<file path="src/rtl/bus_rr_arbiter_if.sv">
// bus_rr_arbiter_if: terminal FIFO pop side and shared push bus of the packet arbiter
interface bus_rr_arbiter_if #(
    parameter int drvrs   = 4,
    parameter int pckg_sz = 16
);
    logic [drvrs-1:0]         pndng;
    logic [drvrs*pckg_sz-1:0] D_pop;
    logic [drvrs-1:0]         pop;
    logic [drvrs-1:0]         push;
    logic [pckg_sz-1:0]       D_push;
    modport master (input pndng, D_pop, output pop, push, D_push);
    modport slave (output pndng, D_pop, input pop, push, D_push);
endinterface

</file>
<file path="src/rtl/bus_rr_arbiter.sv">
// bus_rr_arbiter: round-robin packet sequencer, IDLE->POP->DELIVER; BUS_ARB_PKT_CNT_EN adds per-source delivered counters
module bus_rr_arbiter #(
    parameter int          drvrs     = 4,
    parameter int          pckg_sz   = 16,
    parameter logic [7:0]  broadcast = 8'hFF,
    localparam int         W         = $clog2(drvrs)
) (
    input  logic               clk,
    input  logic               reset,
    bus_rr_arbiter_if.master   bus,
    output logic               busy,
    output logic [W-1:0]       gnt_id,
    output logic [15:0]        drop_cnt
`ifdef BUS_ARB_PKT_CNT_EN
    ,
    output logic [drvrs*16-1:0] pkt_cnt
`endif
);
    localparam logic [1:0]       IDLE    = 2'd0;
    localparam logic [1:0]       POP     = 2'd1;
    localparam logic [1:0]       DELIVER = 2'd2;
    localparam logic [7:0]       NDRV    = 8'(drvrs);
    localparam logic [W-1:0]     LAST    = W'(drvrs - 1);
    localparam logic [drvrs-1:0] ONE     = {{(drvrs-1){1'b0}}, 1'b1};
    logic [1:0]         state;
    logic [W-1:0]       rr_ptr;
    logic [W-1:0]       win;
    logic [pckg_sz-1:0] data_r;
    logic [7:0]         id;
    logic [drvrs-1:0]   src_oh;
    logic [drvrs-1:0]   dst_mask;
    logic               deliver_ok;
    // first requester at or after ptr; scanning downwards lets the nearest one win
    function automatic logic [W-1:0] pick(input logic [drvrs-1:0] req, input logic [W-1:0] ptr);
        logic [W-1:0] r;
        int j;
        r = ptr;
        for (int k = drvrs - 1; k >= 0; k--) begin
            j = int'(ptr) + k;
            if (j >= drvrs) j = j - drvrs;
            if (req[j]) r = W'(j);
        end
        return r;
    endfunction
    // grant selection and destination decode of the latched packet
    always_comb begin
        win        = pick(bus.pndng, rr_ptr);
        id         = data_r[pckg_sz-1 -: 8];
        src_oh     = ONE << gnt_id;
        dst_mask   = (id == broadcast) ? ~src_oh :
                     (id < NDRV && id != 8'(gnt_id)) ? ONE << id[W-1:0] : '0;
        deliver_ok = |dst_mask;
    end
    // transfer sequencer: grant/latch, pop strobe, then push or drop
    always_ff @(posedge clk) begin
        if (reset) begin
            state      <= IDLE;
            rr_ptr     <= '0;
            gnt_id     <= '0;
            data_r     <= '0;
            busy       <= 1'b0;
            drop_cnt   <= '0;
            bus.pop    <= '0;
            bus.push   <= '0;
            bus.D_push <= '0;
        end else begin
            bus.pop  <= '0;
            bus.push <= '0;
            if (state == IDLE) begin
                if (|bus.pndng) begin
                    gnt_id  <= win;
                    data_r  <= bus.D_pop[win*pckg_sz +: pckg_sz];
                    bus.pop <= ONE << win;
                    busy    <= 1'b1;
                    state   <= POP;
                end
            end else if (state == POP) begin
                bus.push <= dst_mask;
                if (deliver_ok) bus.D_push <= data_r;
                else if (drop_cnt != 16'hFFFF) drop_cnt <= drop_cnt + 16'd1;
                state <= DELIVER;
            end else begin
                rr_ptr <= (gnt_id == LAST) ? '0 : gnt_id + W'(1);
                busy   <= 1'b0;
                state  <= IDLE;
            end
        end
    end
`ifdef BUS_ARB_PKT_CNT_EN
    // per-source delivered packet counters, broadcast counted once
    always_ff @(posedge clk) begin
        if (reset) pkt_cnt <= '0;
        else if (state == POP && deliver_ok && pkt_cnt[gnt_id*16 +: 16] != 16'hFFFF)
            pkt_cnt[gnt_id*16 +: 16] <= pkt_cnt[gnt_id*16 +: 16] + 16'd1;
    end
`endif
endmodule

</file>
<file path="src/flat_wrapper.sv">
// flat-port wrapper written by rule: the top's interface ports become plain ports
module bus_rr_arbiter_flat 
#(
    parameter int          drvrs     = 4,
    parameter int          pckg_sz   = 16,
    parameter logic [7:0]  broadcast = 8'hFF,
    localparam int         W         = $clog2(drvrs)
)
  (clk, reset, busy, gnt_id, drop_cnt, bus_pndng, bus_D_pop, bus_pop, bus_push, bus_D_push);
  bus_rr_arbiter_if #(.drvrs(drvrs), .pckg_sz(pckg_sz)) bus_i ();
  input  logic clk;
  input  logic reset;
  output logic busy;
  output logic [W-1:0] gnt_id;
  output logic [15:0] drop_cnt;
  input wire logic [$bits(bus_i.pndng)-1:0] bus_pndng;
  input wire logic [$bits(bus_i.D_pop)-1:0] bus_D_pop;
  output wire logic [$bits(bus_i.pop)-1:0] bus_pop;
  output wire logic [$bits(bus_i.push)-1:0] bus_push;
  output wire logic [$bits(bus_i.D_push)-1:0] bus_D_push;
  assign bus_i.pndng = bus_pndng;
  assign bus_i.D_pop = bus_D_pop;
  assign bus_pop = bus_i.pop;
  assign bus_push = bus_i.push;
  assign bus_D_push = bus_i.D_push;
  bus_rr_arbiter #(.drvrs(drvrs), .pckg_sz(pckg_sz), .broadcast(broadcast)) u_core (.clk(clk), .reset(reset), .bus(bus_i), .busy(busy), .gnt_id(gnt_id), .drop_cnt(drop_cnt));
endmodule
</file>
<file path="config.mk">
export PLATFORM = asap7
export DESIGN_NAME = bus_rr_arbiter_flat
export DESIGN_NICKNAME = d
export VERILOG_FILES = /design/src/rtl/bus_rr_arbiter_if.sv /design/src/rtl/bus_rr_arbiter.sv /design/src/flat_wrapper.sv
export SDC_FILE = /design/constraint.sdc
export NUM_CORES = 1
export LEC_CHECK = 0
export ABC_AREA = 1
export BUFFER_PORTS_ARGS = -buffer_cell BUFx2_ASAP7_75t_R
export CAP_MARGIN = 10
export CORE_MARGIN = 0.75
export CORE_UTILIZATION = 55
export CORNER = WC
export DETAILED_ROUTE_END_ITERATION = 8
export PLACE_DENSITY = 0.82
export SYNTH_ARGS = -nofsm -noshare
export SYNTH_HDL_FRONTEND = slang
export SYNTH_SLANG_ARGS = --single-unit
</file>
<file path="constraint.sdc">
# times in ps, capacitances in fF
create_clock -name clk -period 583 [get_ports clk]
set_clock_uncertainty 15 [all_clocks]
set_input_delay 29.15 -clock clk [delete_from_list [all_inputs] [get_ports clk]]
set_output_delay 29.15 -clock clk [all_outputs]
set_load 10 [all_outputs]
</file>
==> impl.org <==
** Finish
- Final non-filler cell total :: 814
- Net count reported at finish :: 803
- Cells with a size suffix above 1 make up 44.0% of the layout.
- From synthesis to final layout, the design area changed by 32.0%.
- Number of antenna diodes :: 0

** Yosys
- Synthesis inferred 63 register bits.
- Synthesized area per cell :: 0.119 um^2
- Warning count from the yosys run :: 1
- After synthesis, the netlist uses 32 different library cells.
- Post-Synthesis Cells :: 504
- The synthesized netlist occupies a cell area of 60.0 um^2.
- Biggest area consumer among synthesized cells :: DFFHQNx1_ASAP7_75t_R
- Synthesis produced a netlist with a net count of 574.
- After synthesis, the cell types taking the most area are DFFHQNx1_ASAP7_75t_R (31%), OAI21x1_ASAP7_75t_R (12%), AOI21x1_ASAP7_75t_R (7.8%), NAND2x1_ASAP7_75t_R (6.7%), INVx1_ASAP7_75t_R (6.2%).
- Proportion of netlist area held by the largest area contributor :: 30.6%
- Summing the sequential cell areas from Yosys gives 30.6% of the chip area.

** Global route
- Pin count of the biggest net entering global routing :: 34
- The first global-routing pass estimated 2390 um of wire.
- The number of global-route vias before repair came to 5138.
- Remaining global-route overflow :: 0
- Across every metal layer, demand over resource in global routing totals 13.4%.

** STA
- Setup violations remaining at the end of the flow were counted as 0.
- At the pin with the least slew margin, the transition time is 175 ps.
- Timing-limited maximum frequency :: 1.76 GHz
- Fin worst setup slack :: 13.9 ps
- Subtracting the final worst setup slack from the clock period gives 569 ps.
- Hold violation count in the final report :: 0
- After layout, the worst path uses 97.6% of the clock period.
- Final count of pins violating max slew :: 0
- In this run the tightest slew margin relative to its limit is 45.2%.

** Route
- Detailed Routing Iterations Pass 1 :: 6
- Post-detailed-route DRC marker count :: 0
- Summed over all nets, wire length on M3 after detailed routing comes to 791 um.
- Number of antenna-violating nets in the routed design :: 0
- Number of vias after detailed routing :: 5344
- Wire length the detailed router placed on M2 :: 459 um
- After detailed routing, the average wire length per cell comes to 1.87 um.
- Using the TritonRoute via totals, the vias-per-cell ratio works out to 6.57.
- The detailed router finished its first iteration with 110 violations.
- Wirelength, routed :: 1530 um
- Wire length on M4 :: 155 um
- In this run the top signal layer used is M5.

** Placement
- The congestion estimate from routability-driven global placement came to 0.580.
- Half-perimeter wire length of the detailed placement result :: 896 um
- The count of buffers added on input and output ports is 112.
- Prior to clock tree synthesis, the placed netlist has a worst setup slack of 27.7 ps.
- Cell count after placement :: 666

** CTS
- In this run the number of H-tree levels came out at 3.
- The clock passes through at most 2 buffers.
- Clock slew at the register clock pins of the worst setup and hold paths :: 59 ps
- The later pin in the worst-skew pair is clocked with a latency of 100 ps.
- TritonCTS created 9 clock buffers.
- Clock tree from TritonCTS :: done
- The tree is rooted in a BUFx2_ASAP7_75t_R.
- Counting every sink on the clock net gives 63.

** Floorplan
- Die extent in x :: 11.9 um
- The floorplan has 38 rows.
- # IOs :: 113
- Die height :: 11.9 um
- The floorplan step defined a die boundary enclosing 143 um^2.
- Starting utilization of the core area :: 56.1%
- The core region is 107 um^2.

** Worst setup path
- Largest fanout on the critical path :: 17
- In this run the register-to-register setup slack is 14 ps.
- Data arrival, critical path :: 635 ps
- Critical path class :: reg2reg
- Data required time of the worst path :: 649 ps
- STA classifies the critical path startpoint as a flop.
- The worst setup path is captured at a flop.

** Status
- Result of the run :: complete, no violations

** Power and ir drop
- Power density relative to cell area :: 4300 nW/um^2
- Leakage Power :: 958 nW
- IR analysis of the VDD net gives a maximum drop of 0.00258 V.

** Run
- Maximum capacitance violations :: 0

** Min path
- Class of the most critical hold timing path :: in2reg
-- timing repair --
| action | CTS | global route |
|---|---|---|
| gates resized for setup | 0 | 1 |
| hold buffers | 123 | 7 |
| hold endpoints to repair | 16 | 6 |
| setup buffers | 0 | 2 |
| endpoints found under the setup margin | 0 | 13 |
-- kinds of logic (layout without fill, tap and decap cells) --
| kind of cell | after synthesis | after routing | share of synthesized area (%) |
|---|---|---|---|
| AO/OA/AOI/OAI | 145 | 145 | 29.2 |
| XOR/XNOR | 12 | 12 | 3.21 |
| buffers and inverters | 135 | 369 | 14.0 |
| flip-flops | 63 | 63 | 30.6 |
| AND/OR/NAND/NOR | 149 | 149 | 23.0 |
-- cell usage after synthesis --
library cell          instances
XOR2x2_ASAP7_75t_R           10
NAND2x2_ASAP7_75t_R           2
AO22x1_ASAP7_75t_R            1
NOR2x1_ASAP7_75t_R           32
BUFx3_ASAP7_75t_R             7
AND2x4_ASAP7_75t_R            2
NAND3x1_ASAP7_75t_R           3
AO32x1_ASAP7_75t_R            1
INVx1_ASAP7_75t_R            85
OA21x2_ASAP7_75t_R            5
XNOR2x2_ASAP7_75t_R           2
INVx2_ASAP7_75t_R            10
BUFx12f_ASAP7_75t_R           4
NOR2x2_ASAP7_75t_R            3
AND4x1_ASAP7_75t_R            4
OR4x1_ASAP7_75t_R             2
DFFHQNx1_ASAP7_75t_R         63
OA211x2_ASAP7_75t_R          10
AO21x1_ASAP7_75t_R           10
AND2x2_ASAP7_75t_R            5
AND5x1_ASAP7_75t_R            1
AND3x1_ASAP7_75t_R           29
INVx3_ASAP7_75t_R             2
OR2x2_ASAP7_75t_R             1
BUFx2_ASAP7_75t_R            22
OAI21x1_ASAP7_75t_R          62
AOI211x1_ASAP7_75t_R         16
OR3x1_ASAP7_75t_R            19
NAND2x1_ASAP7_75t_R          46
AOI21x1_ASAP7_75t_R          40
BUFx4f_ASAP7_75t_R            2
BUFx6f_ASAP7_75t_R            3
-- flip-flops by register name, summed over array words and instances, names as in the netlist --
name and cells:
u_core.bus.D_push 16, u_core.data_r 16, u_core.drop_cnt 16, u_core.bus.pop 4, u_core.bus.push 4, u_core.gnt_id 2
u_core.rr_ptr 2, u_core.state 2, u_core.busy 1
-- placed cells by master, fill, tap and decap left out --
cell and n:
BUFx2_ASAP7_75t_R 259, INVx1_ASAP7_75t_R 85, OAI21x1_ASAP7_75t_R 62, DFFHQNx1_ASAP7_75t_R 62, NAND2x1_ASAP7_75t_R 46, AOI21x1_ASAP7_75t_R 40
NOR2x1_ASAP7_75t_R 32, AND3x1_ASAP7_75t_R 29, OR3x1_ASAP7_75t_R 19, AOI211x1_ASAP7_75t_R 16, INVx2_ASAP7_75t_R 10, XOR2x2_ASAP7_75t_R 10
AO21x1_ASAP7_75t_R 10, OA211x2_ASAP7_75t_R 10, AND2x2_ASAP7_75t_R 5, INVx3_ASAP7_75t_R 5, OA21x2_ASAP7_75t_R 5, AND4x1_ASAP7_75t_R 4
BUFx6f_ASAP7_75t_R 4, NOR2x2_ASAP7_75t_R 3, NAND3x1_ASAP7_75t_R 3, OR4x1_ASAP7_75t_R 2, XNOR2x2_ASAP7_75t_R 2, AND2x4_ASAP7_75t_R 2
NAND2x2_ASAP7_75t_R 2, BUFx10_ASAP7_75t_R 2, BUFx5_ASAP7_75t_R 2, AND5x1_ASAP7_75t_R 1, OR2x2_ASAP7_75t_R 1, AO32x1_ASAP7_75t_R 1
AO22x1_ASAP7_75t_R 1, BUFx24_ASAP7_75t_R 1, BUFx4f_ASAP7_75t_R 1, DFFHQNx2_ASAP7_75t_R 1
-- worst paths after layout --
kind,startpoint,to,depth (start not counted)
max,u_core.rr_ptr[0],u_core.data_r[8],12
min,bus_D_pop[13],u_core.data_r[13],6
max reg2reg,u_core.rr_ptr[0],u_core.data_r[8],12
min reg2reg,u_core.drop_cnt[15],u_core.drop_cnt[15],1
-- per-layer routing --
layer	vias to the layer above	global-route usage (%)
M4	122	2.99
M3	452	29.8
M6	0	0
M7	-	0
M2	2692	25.7
M5	0	6.86
M1	2078	-
-- through the flow --
stage               TNS (ps)  hold slack, ps  cell area (um^2)  power [W]  utilization [%]
floorplan                  0            12.3              60.0   0.000235                -
global placement           0            60.6              67.6   0.000245             63.2
detailed placement         0            61.5              67.6   0.000247             63.2
CTS                        0          0.0226              78.4   0.000333             73.3
global route           -2.84          -0.362              79.1   0.000349             74.0
finish                     0           0.180              79.1   0.000340             74.0
-- critical path: stages (launching register included) --
cell and delay [ps]:
DFFHQNx2_ASAP7_75t_R 129, BUFx6f_ASAP7_75t_R 44, NOR2x1_ASAP7_75t_R 26, OAI21x1_ASAP7_75t_R 23, NAND2x1_ASAP7_75t_R 37, NOR2x2_ASAP7_75t_R 31, INVx3_ASAP7_75t_R 19, OAI21x1_ASAP7_75t_R 21
NAND2x2_ASAP7_75t_R 51, BUFx6f_ASAP7_75t_R 56, AOI211x1_ASAP7_75t_R 37, OAI21x1_ASAP7_75t_R 26, BUFx2_ASAP7_75t_R 31
-- cell type report --
type,instances,area [um^2]
Clock buffer,13,1.62
Clock inverter,3,0.219
Fill cell,482,27.8
Inverter,97,4.45
Multi-Input combinational cell,306,33.2
Sequential cell,63,18.4
Tap cell,76,2.22
Timing Repair Buffer,256,19.0
-- power by group --
part,internal [W],total (W),switching [W]
clock network,0.0000410,0.0000796,0.0000386
registers,0.000117,0.000126,0.00000844
logic,0.0000516,0.000135,0.0000827
Note: power is estimated with default switching activity, not from simulation.
